===== src/rtl/uart_rx_param.sv =====
// Oversampling UART receiver with start-bit qualification, stop-bit check and a one-word output register.
// Optional parity checking is compiled in with `define UART_RX_PARITY_EN.
module uart_rx_param #(
  parameter int DATA_BITS  = 8,
  parameter int OVERSAMPLE = 16,
  parameter int STOP_BITS  = 1,
  parameter int PARITY_ODD = 0
) (
  input  logic                 clk,
  input  logic                 reset,
  input  logic                 en,
  input  logic                 in,
  input  logic                 out_ready,
  output logic                 busy,
  output logic                 done,
  output logic                 out_valid,
  output logic [DATA_BITS-1:0] out,
  output logic                 frame_err,
  output logic                 parity_err,
  output logic                 overrun,
  output logic [2:0]           dbg_state
);

  localparam int CW = $clog2(OVERSAMPLE);
  localparam int BW = $clog2(DATA_BITS);
  localparam logic [CW-1:0] TICK_LAST = CW'(OVERSAMPLE - 1);
  localparam logic [CW-1:0] HALF_LAST = CW'(OVERSAMPLE / 2 - 1);
  localparam logic [BW-1:0] BIT_LAST  = BW'(DATA_BITS - 1);

  if (DATA_BITS < 5 || DATA_BITS > 9 || !(OVERSAMPLE inside {8, 16, 32}) ||
      STOP_BITS < 1 || STOP_BITS > 2 || PARITY_ODD < 0 || PARITY_ODD > 1) begin : g_bad_params
    $error("uart_rx_param: illegal parameter combination");
  end

  typedef enum logic [2:0] {
    ST_IDLE   = 3'd0,
    ST_START  = 3'd1,
    ST_DATA   = 3'd2,
`ifdef UART_RX_PARITY_EN
    ST_PARITY = 3'd3,
`endif
    ST_STOP   = 3'd4
  } state_t;

  state_t                 state;
  logic [1:0]             sync;
  logic                   in_s;
  logic [CW-1:0]          cnt;
  logic [BW-1:0]          bit_idx;
  logic                   stop_idx;
  logic                   stop_bad;
  logic [DATA_BITS-1:0]   shreg;
  logic                   fin;
  logic                   fin_ferr;
  logic                   tick;
  logic                   last_stop;
  logic                   ok;
  logic                   load;
`ifdef UART_RX_PARITY_EN
  logic                   par_bad;
  logic                   fin_perr;
`endif

  assign in_s      = sync[1];
  assign tick      = (cnt == TICK_LAST);
  assign last_stop = (stop_idx == 1'(STOP_BITS - 1));
  assign dbg_state = state;

  // fin marks the cycle after the final stop sample; the result pulses are registered from it.
`ifdef UART_RX_PARITY_EN
  assign ok = fin && en && !fin_ferr && !fin_perr;
`else
  assign ok = fin && en && !fin_ferr;
  assign parity_err = 1'b0;
`endif
  assign load = ok && (!out_valid || out_ready);

  always_ff @(posedge clk) begin
    if (reset) begin
      state     <= ST_IDLE;
      sync      <= 2'b11;
      cnt       <= '0;
      bit_idx   <= '0;
      stop_idx  <= 1'b0;
      stop_bad  <= 1'b0;
      shreg     <= '0;
      fin       <= 1'b0;
      fin_ferr  <= 1'b0;
      busy      <= 1'b0;
      done      <= 1'b0;
      out_valid <= 1'b0;
      out       <= '0;
      frame_err <= 1'b0;
      overrun   <= 1'b0;
`ifdef UART_RX_PARITY_EN
      par_bad    <= 1'b0;
      fin_perr   <= 1'b0;
      parity_err <= 1'b0;
`endif
    end else begin
      sync      <= {sync[0], in};
      done      <= ok;
      frame_err <= fin && en && fin_ferr;
      overrun   <= ok && !load;
`ifdef UART_RX_PARITY_EN
      parity_err <= fin && en && !fin_ferr && fin_perr;
`endif
      if (load) begin
        out       <= shreg;
        out_valid <= 1'b1;
      end else if (out_valid && out_ready) begin
        out_valid <= 1'b0;
      end
      fin <= 1'b0;

      if (!en) begin
        state <= ST_IDLE;
        cnt   <= '0;
        busy  <= 1'b0;
      end else begin
        case (state)
          ST_IDLE: begin
            if (!in_s) begin
              if (cnt == HALF_LAST) begin
                cnt   <= '0;
                busy  <= 1'b1;
                state <= ST_START;
              end else begin
                cnt <= cnt + 1'b1;
              end
            end else begin
              cnt <= '0;
            end
          end
          // The end of the start-bit wait lands on the middle of data bit 0, so it is captured here.
          ST_START: begin
            if (tick) begin
              cnt     <= '0;
              shreg   <= {in_s, shreg[DATA_BITS-1:1]};
              bit_idx <= BW'(1);
              state   <= ST_DATA;
            end else begin
              cnt <= cnt + 1'b1;
            end
          end
          ST_DATA: begin
            if (tick) begin
              cnt   <= '0;
              shreg <= {in_s, shreg[DATA_BITS-1:1]};
              if (bit_idx == BIT_LAST) begin
                stop_idx <= 1'b0;
                stop_bad <= 1'b0;
`ifdef UART_RX_PARITY_EN
                state    <= ST_PARITY;
`else
                state    <= ST_STOP;
`endif
              end else begin
                bit_idx <= bit_idx + 1'b1;
              end
            end else begin
              cnt <= cnt + 1'b1;
            end
          end
`ifdef UART_RX_PARITY_EN
          ST_PARITY: begin
            if (tick) begin
              cnt     <= '0;
              par_bad <= in_s != ((^shreg) ^ 1'(PARITY_ODD));
              state   <= ST_STOP;
            end else begin
              cnt <= cnt + 1'b1;
            end
          end
`endif
          ST_STOP: begin
            if (tick) begin
              cnt <= '0;
              if (last_stop) begin
                state    <= ST_IDLE;
                busy     <= 1'b0;
                fin      <= 1'b1;
                fin_ferr <= stop_bad | !in_s;
`ifdef UART_RX_PARITY_EN
                fin_perr <= par_bad;
`endif
              end else begin
                stop_idx <= 1'b1;
                stop_bad <= stop_bad | !in_s;
              end
            end else begin
              cnt <= cnt + 1'b1;
            end
          end
          default: begin
            state <= ST_IDLE;
            cnt   <= '0;
            busy  <= 1'b0;
          end
        endcase
      end
    end
  end

endmodule


===== config.mk =====
export PLATFORM = asap7
export DESIGN_NAME = uart_rx_param
export DESIGN_NICKNAME = d
export VERILOG_FILES = /design/src/rtl/uart_rx_param.sv
export SDC_FILE = /design/constraint.sdc
export NUM_CORES = 1
export LEC_CHECK = 0
export BUFFER_PORTS_ARGS = -buffer_cell BUFx3_ASAP7_75t_R
export CAP_MARGIN = 20
export CORE_ASPECT_RATIO = 1.2
export CORE_MARGIN = 2.5
export CORE_UTILIZATION = 40
export CORNER = BC
export CTS_CLUSTER_SIZE = 14
export DETAILED_ROUTE_END_ITERATION = 10
export HOLD_SLACK_MARGIN = 2.0
export SLEW_MARGIN = 20
export SYNTH_ARGS = -nofsm -noshare
export SYNTH_HDL_FRONTEND = slang
export SYNTH_SLANG_ARGS = --single-unit

===== constraint.sdc =====
# times in ps, capacitances in fF
create_clock -name clk -period 210 [get_ports clk]
set_input_delay 42 -clock clk [delete_from_list [all_inputs] [get_ports clk]]
set_output_delay 42 -clock clk [all_outputs]
set_load 1 [all_outputs]

# == After elaboration in Yosys (flattened, before gate mapping) ==
# Index checks and enable logic that the tools add are counted.
# op_classes
add_sub_neg,2
eq_ne,15
mux,32
n_bitwise,6
n_reduce_logical,26
# op_table
operator,count
2-to-1 mux 3 bit,10
"inequality test 2 bit, second input constant",9
AND reduction 5 bit,3
2-to-1 mux 1 bit,13
2-to-1 mux 4 bit,3
case mux 3 bit (4 select lines),1
case mux 4 bit (2 select lines),1
AND reduction 7 bit,1
"== test 3 bit, second input constant",2
logical AND 1 bit,6
case mux 3 bit (2 select lines),1
AND reduction 6 bit,1
nonzero test 2 bit,3
NOT 1 bit,5
"adder 4 x 1 -> 4 bit, second input constant",1
"== test 4 x 3 -> 1 bit, second input constant",1
"== test 4 bit, second input constant",1
logical NOT 1 bit,4
case mux 1 bit (2 select lines),2
AND reduction 4 bit,1
OR reduction 2 bit,2
OR reduction 4 bit,1
"adder 3 x 1 -> 3 bit, second input constant",1
"== test 3 x 1 -> 1 bit, second input constant",1
7 further kinds,7
# word_totals
reg_bits,37
in_bits,5
elab_cells,96

# == Logic depth before layout (Yosys ltp) ==
# Gate-level depths: netlist (run 1).
# logic_depth
word_depth,5
depth_mapped,7
depth_no_buf,5

# == Worst setup path after synthesis (run 1) ==
# OpenSTA, ideal clock, no wires.
# synth_timing
path_kind,register -> register
startpoint,reg cnt[1]
endpoint,reg fin_ferr
arrival_time_ps,169.7
required_ps,194.8
path_slack_ps,25.1
path_stages_with_launch,6
path_buffers,0
synth_period_minus_slack_ps,184.9
path_cell_list,DFFHQNx1 -> OR4x2 -> OR2x2 -> OR4x2 -> NAND2x1 -> AND3x2
# synth_via
elab_chain_cells,2
# synth_rtl
item,line,text
"start, declared",48,logic [CW-1:0] cnt;
"start signal, assigned",129,cnt <= cnt + 1'b1;
"start signal, assigned",143,cnt <= cnt + 1'b1;
"start signal, assigned",162,cnt <= cnt + 1'b1;
== test 4 bit,65,assign tick = (cnt == TICK_LAST);
AND reduction 4 bit (no line),-,
"end signal, assigned",183,fin_ferr <= stop_bad | !in_s;
"end, declared",54,logic fin_ferr;
# Every way passes these cells.
# A chain may end at the register's enable or synchronous reset.

# == Final worst setup path (run 1) ==
# layout_timing
startpoint,reg cnt[3]
endpoint,reg fin_ferr
# Same word-level chain as after synthesis.

==> results.md, run 1 <==
- Fin. Hold Viols: 0
- Total power: 489.4 uW
- Worst Skew: 3.554 ps
- RSZ-0062 raised after global routing: no
- Setup Buffers After CTS: 0
- Initial Util: 0.4171
- Proportion of layout cells with a drive suffix above 1: 0.3883
- Number of core rows: 30
- Vias: 1485
- Hold_buf cts: 0
- Critical path fanouts, max: 4
- Setup crit end kind: flip-flop
- Largest net degree at the start of global routing: 24
- Final net count: 210
- WS Path Type: reg -> reg
- Post-Syn Area: 23.17 um2
- CTS tree: built
- Tmin final: 185.1 ps
- Pwr/cell area: 17860 nW/um2
- Syn Nets: 187
- DR iter-0 viols: 30
- Critical path buffers and inverters: 0
- Most frequent CP cell: OR4x2
- Cts bufs inserted: 5
- Fin area: 27.40 um2
- FF+latch count, synth: 36
- Root Buffer: BUFx2
- Final WS setup: 24.93 ps
- Core box area: 55.55 um2
- Die W: 11.95 um
- Fmax: 5403 MHz
- Die Y: 13.34 um
- CTS Buffer Depth: 2
- Final Setup Violations: 0
- Sequential element share of the synthesized area: 0.4531
- Fin Setup TNS: 0 ps
- Final hold slack: 12.89 ps
- Port bufs: 20
- Yosys Warn Count: 1
- Vias in the first global route: 1465
- Cts repair resizes: 0
- Top FF cell, synth: DFFHQNx1
- Final worst-path cycle share: 0.8813
- Syn avg cell area: 0.1273 um2
- Worst-path cell chain: OR4x2 > OR2x2 > OR4x2 > NAND2x1 > AND3x2
- WL/cell: 1.444 um
- Die ar.: 159.3 um2
- Setup slack at placement: 25.20 ps
- Final Max Slew Viols: 0
- Total iterations of the first detailed-routing run: 2
- DRC: 0
- Overflow after GRT: 0
- Placed Instance Area: 26.29 um2
- DPL Wire Length: 305.1 um
- Largest stage delay, worst path: 50 ps
- Async SR Flop Fraction: 0
- Final GP Congestion: 0.4985
- Worst Path Required: 241 ps
- Detail Route Antenna Nets: 0
- H-Tree Depth: 2
- Worst slew pin tran: 51.92 ps
- Synth cell types: 28
- Arrival @ worst endpoint: 216 ps
- Max VDD drop: 0.006632 V
- Top Family by Delay on Critical Path: simple AND/OR/NAND/NOR gates
- Relative slew slack: 0.8378
- Outcome: completed
- Number of I/O pins: 22
- Reg2reg setup slack: 25 ps
- # clock sinks: 36
- Clock Latency Late Sink: 39 ps
- Antenna diode count: 0
- GRT Overall Usage: 0.03135
- Wirelength, routed: 384 um
- HP Class: in -> reg
- Cells after DPL: 258
- Slowest CP cell: DFFHQNx1
- First-pass GRT wire length: 645 um
- Synth Instances: 182
- Post-route insts no fill: 266
- Post-layout util: 0.4932
- Area Overhead vs Synth: 18.25%
- Vias/cell: 5.583
- Clock slew at reported path FFs: 25 ps
- LEAKAGE: 18.86 nW
- Maxcap violations: 0
- Crit start category: flip-flop
==> path summary, 6_finish.rpt <==
| kind | startpoint | endpoint | depth (start not counted) |
|---|---|---|---|
| min reg2reg | sync[0]$_SDFF_PP1_ | sync[1]$_SDFF_PP1_ | 1 |
| min | reset | fin$_SDFF_PP0_ | 2 |
| max reg2reg | cnt[3]$_SDFF_PP0_ | fin_ferr$_SDFFE_PP0P_ | 5 |
| max | cnt[3]$_SDFF_PP0_ | fin_ferr$_SDFFE_PP0P_ | 5 |
==> cells in the mapped netlist, types with 2 or more instances <==
| cell type | count | area [um2] |
|---|---|---|
| AND3x1 | 11 | 0.9623 |
| BUFx6f | 2 | 0.2916 |
| OAI21x1 | 2 | 0.2333 |
| AO21x1 | 14 | 1.225 |
| DFFHQNx1 | 36 | 10.50 |
| AOI21x1 | 2 | 0.2333 |
| INVx1 | 32 | 1.400 |
| OR4x2 | 2 | 0.2333 |
| OR3x1 | 3 | 0.2624 |
| AO32x1 | 2 | 0.2333 |
| XOR2x2 | 3 | 0.4811 |
| OA21x2 | 8 | 0.8165 |
| NOR2x1 | 6 | 0.5249 |
| OR2x2 | 3 | 0.2624 |
| BUFx2 | 6 | 0.4374 |
| NAND2x1 | 13 | 1.137 |
| AND2x2 | 11 | 0.9623 |
| OA211x2 | 16 | 1.866 |
==> metal layers <==
| metal | wire length (um) | up-vias | GRT usage |
|---|---|---|---|
| M1 | - | 641 | - |
| M6 | 0 | 0 | 0 |
| M3 | 194 | 50 | 0.06630 |
| M7 | 0 | - | 0 |
| M4 | 29 | 15 | 0.01647 |
| M2 | 151 | 779 | 0.06039 |
| M5 | 8 | 0 | 0.008333 |
==> layout by cell type (no fill, tap or decap), types with 5 or more instances in the layout <==
| master | netlist | routed |
|---|---|---|
| NAND2x1 | 13 | 13 |
| BUFx2 | 6 | 5 |
| OA21x2 | 8 | 8 |
| OA211x2 | 16 | 16 |
| INVx1 | 32 | 32 |
| AND3x1 | 11 | 11 |
| AO21x1 | 14 | 14 |
| BUFx3 | 1 | 25 |
| NOR2x1 | 6 | 6 |
| DFFHQNx1 | 36 | 36 |
| AND2x2 | 11 | 11 |
==> power by group <==
| group | switching (mW) | internal (mW) |
|---|---|---|
| logic | 0.00579 | 0.00417 |
| registers | 0.000657 | 0.257 |
| clock network | 0.0918 | 0.130 |
| total | 0.0982 | 0.391 |
==> final cells by class <==
type / instances / area [um2]
tie cells: 1 / 0.04374
clock inverters: 1 / 0.07290
flip-flops and latches: 36 / 10.50
repair buffers: 25 / 2.187
inverters: 33 / 1.458
fillers: 302 / 28.15
clock buffers: 7 / 1.035
multi-input cells: 103 / 10.35
well taps: 60 / 1.750
==> state kept, by name, indices dropped and copies added, names as in the netlist <==
register and cells:
frame_err 1, dbg_state 3, fin 1, busy 1, fin_ferr 1, shreg 8, sync 2, overrun 1
out_valid 1, cnt 4, stop_bad 1, bit_idx 3, out 8, done 1
==> logic make-up (layout without fill, tap and decap cells) <==
kind of cell | Yosys count | count (layout) | synth area share
AO/OA/AOI/OAI | 45 | 45 | 0.2089
AND/OR/NAND/NOR | 55 | 55 | 0.2171
other | 1 | 1 | 0.001888
XOR/XNOR | 3 | 3 | 0.02077
flip-flops | 36 | 36 | 0.4531
buffers and inverters | 42 | 66 | 0.09817
No activity file was read; power rests on OpenSTA's default activity.
==> run 2, diff against run 1 <==
RECOVER_POWER = 50   (was unset)
clock period = 170 ps   (was 210 ps; I/O delays follow)
==> run 2 against run 1 <==
Power increased by 4.0%. Via count is 3.0% higher. Core utilization grew 1.0 points. Critical path depth unchanged. Critical path type unchanged. Largest cell class unchanged. Largest power group unchanged.
==> results.md, run 2 (synthesized netlist as in run 1, its figures left out) <==
- Outcome: completed (unchanged)
- Worst Skew: 2.832 ps (was 3.554 ps)
- Final WS setup: 1.585 ps (was 24.93 ps)
- Pwr/cell area: 18190 nW/um2 (was 17860 nW/um2)
- Cts bufs inserted: 5 (unchanged)
- Hold_buf cts: 0 (unchanged)
- Worst reg2reg startpoint: cnt[1]$_SDFF_PP0_ (was cnt[3]$_SDFF_PP0_)
- Clock Power Share: 0.351 (was 0.453)
- RSZ-0062 raised after global routing: yes (was no)
- Vias: 1530 (was 1485)
- WS Path Type: reg -> reg (unchanged)
- Switching share of total power: 0.2267 (was 0.2007)
- Flop pwr share: 0.625 (was 0.526)
- Top Family by Delay on Critical Path: simple AND/OR/NAND/NOR gates (unchanged)
- Area Overhead vs Synth: 20.77% (was 18.25%)
- Worst-path cell chain: OR4x2 > OR2x2 > OR4x2 > NAND2x1 > AND3x2 (unchanged)
- Critical Path End: fin_ferr$_SDFFE_PP0P_ (unchanged)
- Wirelength, routed: 399 um (was 384 um)
- GRT Overall Usage: 0.03165 (was 0.03135)
- Critical path buffers and inverters: 0 (unchanged)
- DRC: 0 (unchanged)
- M4 WL post-DR: 27 um (was 29 um)
- First-pass GRT wire length: 648 um (was 645 um)
- Worst Setup SP: cnt[1]$_SDFF_PP0_ (was cnt[3]$_SDFF_PP0_)
- Proportion of layout cells with a drive suffix above 1: 0.4378 (was 0.3883)
- Clock slew at reported path FFs: 23 ps (was 25 ps)
- LEAKAGE: 20.05 nW (was 18.86 nW)
- WP depth: 5 (unchanged)
- Number of I/O pins: 22 (unchanged)
- Die W: 11.95 um (unchanged)
- Reg2reg path depth: 5 (unchanged)
- Core box area: 55.55 um2 (unchanged)
- Setup slack at placement: 0.07046 ps (was 25.20 ps)
- Detail Route Antenna Nets: 0 (unchanged)
- Final GP Congestion: 0.4946 (was 0.4985)
- Final Max Slew Viols: 0 (unchanged)
- Hold Crit Depth: 2 (unchanged)
- Total iterations of the first detailed-routing run: 2 (unchanged)
- Critical path fanouts, max: 3 (was 4)
- Most common cell after layout, fill and taps aside: DFFHQNx1 (unchanged)
- Tmin final: 168.4 ps (was 185.1 ps)
- Fin. Hold Viols: 0 (unchanged)
- Setup crit end kind: flip-flop (unchanged)
- Largest stage delay, worst path: 45 ps (was 50 ps)
- Overflow after GRT: 0 (unchanged)
- Crit Reg-Reg Endpoint: fin_ferr$_SDFFE_PP0P_ (unchanged)
- Vias in the first global route: 1440 (was 1465)
- Largest regs: out: 8 flops, shreg: 8 flops, cnt: 4 flops (unchanged)
- # clock sinks: 36 (unchanged)
- DR iter-0 viols: 39 (was 30)
- Final hold slack: 5.404 ps (was 12.89 ps)
- Worst Path Required: 201 ps (was 241 ps)
- HP Class: in -> reg (unchanged)
- Die Y: 13.34 um (unchanged)
- Reg2reg setup slack: 2 ps (was 25 ps)
- DPL Wire Length: 316.9 um (was 305.1 um)
- Maxcap violations: 0 (unchanged)
- Slowest CP cell: DFFHQNx2 (was DFFHQNx1)
- Die ar.: 159.3 um2 (unchanged)
- Crit start category: flip-flop (unchanged)
- Initial Util: 0.4171 (unchanged)
- Final worst-path cycle share: 0.9907 (was 0.8813)
- Int Pwr: 393.5 uW (was 391.2 uW)
- Relative slew slack: 0.8407 (was 0.8378)
- Clock Latency Late Sink: 38 ps (was 39 ps)
- Net Switching: 115.4 uW (was 98.25 uW)
- Cells after DPL: 268 (was 258)
- Comb power frac: 0.024 (was 0.020)
- Final Setup Violations: 0 (unchanged)
- Worst slew pin tran: 50.98 ps (was 51.92 ps)
- Commonest cells after routing, fill and taps aside: 33 x DFFHQNx1, 31 x INVx1, 26 x BUFx3 (was 36 x DFFHQNx1, 32 x INVx1, 25 x BUFx3)
- Post-route insts no fill: 277 (was 266)
- CTS Buffer Depth: 2 (unchanged)
- Number of core rows: 30 (unchanged)
- Arrival @ worst endpoint: 199 ps (was 216 ps)
- Wire length on M3: 203 um (was 194 um)
- Vias/cell: 5.523 (was 5.583)
- Most frequent CP cell: OR4x2 (unchanged)
- Final net count: 221 (was 210)
- H-Tree Depth: 2 (unchanged)
- Max VDD drop: 0.003017 V (was 0.006632 V)
- WL/cell: 1.440 um (was 1.444 um)
- Port bufs: 20 (unchanged)
- Antenna diode count: 0 (unchanged)
- CTS tree: built (unchanged)
- Fmax: 5938 MHz (was 5403 MHz)
- Wl on M2: 158 um (was 151 um)
- Largest net degree at the start of global routing: 24 (unchanged)
- Root Buffer: BUFx2 (unchanged)
-- run 2: changes by cell type in the layout (fill, tap and decap cells not counted) --
cell,previous run,this run
BUFx24,1,0
BUFx12,1,0
BUFx2,5,13
BUFx4f,0,2
BUFx3,25,26
DFFHQNx2,0,3
BUFx6f,0,2
INVx1,32,31
INVx2,1,2
DFFHQNx1,36,33
-- run 2: area by class of cell --
| class | instances | area [um2] |
|---|---|---|
| Clock buffer | 7 | 0.5978 |
| Clock inverter | 1 | 0.07290 |
| Fill cell | 289 | 27.57 |
| Inverter | 33 | 1.473 |
| Multi-Input combinational cell | 103 | 10.35 |
| Sequential cell | 36 | 10.54 |
| Tap cell | 60 | 1.750 |
| Tie cell | 1 | 0.04374 |
| Timing Repair Buffer | 36 | 3.149 |
-- run 2: worst min path at each step --
stage                        from                  to  slack, ps
2_1_floorplan               reset      fin$_SDFF_PP0_         30
3_3_place_gp   sync[0]$_SDFF_PP1_  sync[1]$_SDFF_PP1_         31
3_5_place_dp   sync[0]$_SDFF_PP1_  sync[1]$_SDFF_PP1_         31
4_1_cts                     reset      fin$_SDFF_PP0_          4
5_1_grt                     reset      fin$_SDFF_PP0_          3
6_report                    reset      fin$_SDFF_PP0_          5
-- run 2: timing repair --
item,in CTS,in global routing
resized for setup,1,2
setup buffers,1,0
setup endpoints to repair,2,4
-- run 2: power groups by stage --
| stage | clock network [mW] | registers, mW | logic (mW) |
|---|---|---|---|
| 2_1_floorplan | 0 | 0.331 | 0.00814 |
| 3_3_place_gp | 0 | 0.331 | 0.0122 |
| 3_5_place_dp | 0 | 0.331 | 0.0123 |
| 4_1_cts | 0.183 | 0.318 | 0.0123 |
| 5_1_grt | 0.191 | 0.318 | 0.0130 |
| 6_report | 0.178 | 0.318 | 0.0123 |
-- run 2: layer usage --
layer | vias up | GRT usage | part of all wire
M7 | - | 0 | 0
M6 | 0 | 0 | 0
M5 | 0 | 0.009848 | 0.028
M4 | 17 | 0.01390 | 0.068
M3 | 52 | 0.06424 | 0.51
M2 | 798 | 0.06530 | 0.40
M1 | 663 | - | -
-- run 2: stage by stage --
stage / TNS (ps) / power (mW) / instance area [um2] / utilization
6_report: 0 / 0.5089 / 27.98 / 0.5037
3_5_place_dp: 0 / 0.3436 / 27.29 / 0.4913
5_1_grt: -1.178 / 0.5225 / 27.98 / 0.5037
2_1_floorplan: -72.24 / 0.3394 / 23.18 / -
4_1_cts: 0 / 0.5135 / 28.07 / 0.5052
3_3_place_gp: 0 / 0.3436 / 27.29 / 0.4913
==> run 3, diff against run 2 <==
==> constraint.sdc (replaced) <==
# times in ps, capacitances in fF
create_clock -name clk -period 170 [get_ports clk]
set_input_delay 0 -clock clk [delete_from_list [all_inputs] [get_ports clk]]
set_output_delay 0 -clock clk [all_outputs]
set_load 1 [all_outputs]
==> run 3 against run 2 <==
Power grew 15%. Core utilization grew 2.0 points. Clock power is 39% higher. Non-clock buffer count grew 12. Critical path type unchanged. Wire length is 4.3% higher. Largest cell class unchanged. Critical path depth is 1 higher.
==> results.md, run 3 (synthesized netlist as in run 1, its figures left out) <==
- Worst Skew: 2.613 ps (was 2.832 ps)
- Vias: 1607 (was 1530)
- # clock sinks: 36 (unchanged)
- Core box area: 55.55 um2 (unchanged)
- Worst-path cell chain: OR4x2 > BUFx3 > AO31x2 > AOI21x1 > AND2x2 > OA21x2 (was OR4x2 > OR2x2 > OR4x2 > NAND2x1 > AND3x2)
- CTS Buffer Depth: 2 (unchanged)
- Outcome: completed (unchanged)
- LEAKAGE: 20.76 nW (was 20.05 nW)
- M4 WL post-DR: 31 um (was 27 um)
- Fin Setup TNS: 0 ps (unchanged)
- Final worst-path cycle share: 0.9811 (was 0.9907)
- Commonest cells after routing, fill and taps aside: 34 x DFFHQNx1, 32 x INVx1, 29 x BUFx2 (was 33 x DFFHQNx1, 31 x INVx1, 26 x BUFx3)
- Die Y: 13.34 um (unchanged)
- Vias in the first global route: 1488 (was 1440)
- RSZ-0062 raised after global routing: no (was yes)
- WL/cell: 1.439 um (was 1.440 um)
- Die W: 11.95 um (unchanged)
- Relative slew slack: 0.8378 (was 0.8407)
- Reg area: 10.53 um2 (was 10.54 um2)
- Area Overhead vs Synth: 25.61% (was 20.77%)
- First-pass GRT wire length: 689 um (was 648 um)
- Maxcap violations: 0 (unchanged)
- Most common cell after layout, fill and taps aside: DFFHQNx1 (unchanged)
- Port bufs: 20 (unchanged)
- Critical path buffers and inverters: 1 (was 0)
- Overflow after GRT: 0 (unchanged)
- Total power: 584.0 uW (was 508.9 uW)
- Largest net degree at the start of global routing: 24 (unchanged)
- Antenna diode count: 0 (unchanged)
- Slowest CP cell: DFFHQNx2 (unchanged)
- Detail Route Antenna Nets: 0 (unchanged)
- Wirelength, routed: 416 um (was 399 um)
- CTS tree: built (unchanged)
- WS Path Type: reg -> reg (unchanged)
- Setup crit end kind: flip-flop (unchanged)
- Final Max Slew Viols: 0 (unchanged)
- HP Class: in -> reg (unchanged)
- Proportion of layout cells with a drive suffix above 1: 0.4585 (was 0.4378)
- Fmax: 5996 MHz (was 5938 MHz)
- Worst slew pin tran: 51.92 ps (was 50.98 ps)
- DPL Wire Length: 317.4 um (was 316.9 um)
- Tmin final: 166.8 ps (was 168.4 ps)
- Top Family by Delay on Critical Path: simple AND/OR/NAND/NOR gates (unchanged)
- Pwr/cell area: 20070 nW/um2 (was 18190 nW/um2)
- Largest stage delay, worst path: 45 ps (about the same)
- Final GP Congestion: 0.4954 (was 0.4946)
- Final net count: 233 (was 221)
- Fin. Hold Viols: 0 (unchanged)
- Arrival @ worst endpoint: 198 ps (was 199 ps)
- Max VDD drop: 0.006687 V (was 0.003017 V)
- Largest regs: out: 8 flops, shreg: 8 flops, cnt: 4 flops (unchanged)
- Wl on M2: 160 um (was 158 um)
- Total iterations of the first detailed-routing run: 4 (was 2)
- DRC: 0 (unchanged)
- Post-route insts no fill: 289 (was 277)
- Area of the multi-input gates: 10.35 um2 (unchanged)
- Vias/cell: 5.561 (was 5.523)
- Clock slew at reported path FFs: 24 ps (was 23 ps)
- DR iter-0 viols: 16 (was 39)
- Initial Util: 0.4171 (unchanged)
- Setup Buffers After CTS: 0 (was 1)
- Clock Latency Late Sink: 38 ps (about the same)
- GRT Overall Usage: 0.03343 (was 0.03165)
- Wire length on M3: 213 um (was 203 um)
- Critical path fanouts, max: 4 (was 3)
- Crit start category: flip-flop (unchanged)
- Final Setup Violations: 0 (unchanged)
- Fill cells: 286 (was 289)
- H-Tree Depth: 2 (unchanged)
- Final WS setup: 3.208 ps (was 1.585 ps)
- Cells after DPL: 269 (was 268)
- Setup slack at placement: -0.7853 ps (was 0.07046 ps)
- Worst Path Required: 201 ps (about the same)
- Cts bufs inserted: 5 (unchanged)
- Number of I/O pins: 22 (unchanged)
- Root Buffer: BUFx2 (unchanged)
- Number of core rows: 30 (unchanged)
- Die ar.: 159.3 um2 (unchanged)
-- run 3: worst register-to-register path: cells and delay by family (launching register included) --
kind                   cells  stage delay [ps]
buffers and inverters      1               16
AND/OR/NAND/NOR            2               52
AO/OA/AOI/OAI              3               47
flip-flops                 1               45
-- run 3: power by group --
part / total, mW / internal (mW) / switching, mW
clock network: 0.248 / 0.139 / 0.109
logic: 0.0179 / 0.00914 / 0.00875
registers: 0.318 / 0.317 / 0.000788
total: 0.584 / 0.466 / 0.118
-- run 3: final timing paths --
kind / start / endpoint / slack (ps) / cells after the start
max: cnt[1]$_SDFF_PP0_ / busy$_SDFFE_PP0P_ / 3 / 6
min: out_ready / out_valid$_SDFFE_PP0P_ / 6 / 5
max reg2reg: cnt[1]$_SDFF_PP0_ / busy$_SDFFE_PP0P_ / 3 / 6
min reg2reg: sync[0]$_SDFF_PP1_ / sync[1]$_SDFF_PP1_ / 31 / 1
-- run 3: timing repair --
action                                  CTS  global route
hold buffers                             12             0
hold endpoints to repair                 13             0
resized for setup                         0             1
endpoints found under the setup margin    0             4
-- run 3: per-layer routing --
| layer | track usage | vias to the layer above | part of all wire |
|---|---|---|---|
| M7 | 0 | - | 0 |
| M6 | 0 | 0 | 0 |
| M5 | 0.009091 | 0 | 0.024 |
| M4 | 0.01390 | 16 | 0.075 |
| M3 | 0.07119 | 73 | 0.51 |
| M2 | 0.06685 | 831 | 0.38 |
| M1 | - | 687 | - |
-- run 3: stage by stage --
step           utilization  cell area (um2)  hold WS [ps]
6_report            0.5239            29.10         6.423
5_1_grt             0.5239            29.10         5.423
4_1_cts             0.5265            29.25         3.480
3_5_place_dp        0.4929            27.38         13.77
3_3_place_gp        0.4929            27.38         13.61
2_1_floorplan            -            23.18        -3.632
-- run 3: layout make-up --
cell class | instances | area share
Clock buffer | 8 | 0.03407
Inverter | 33 | 0.05010
Multi-Input combinational cell | 103 | 0.3557
Sequential cell | 36 | 0.3617
Tap cell | 60 | 0.06012
Tie cell | 1 | 0.001503
Timing Repair Buffer | 48 | 0.1368
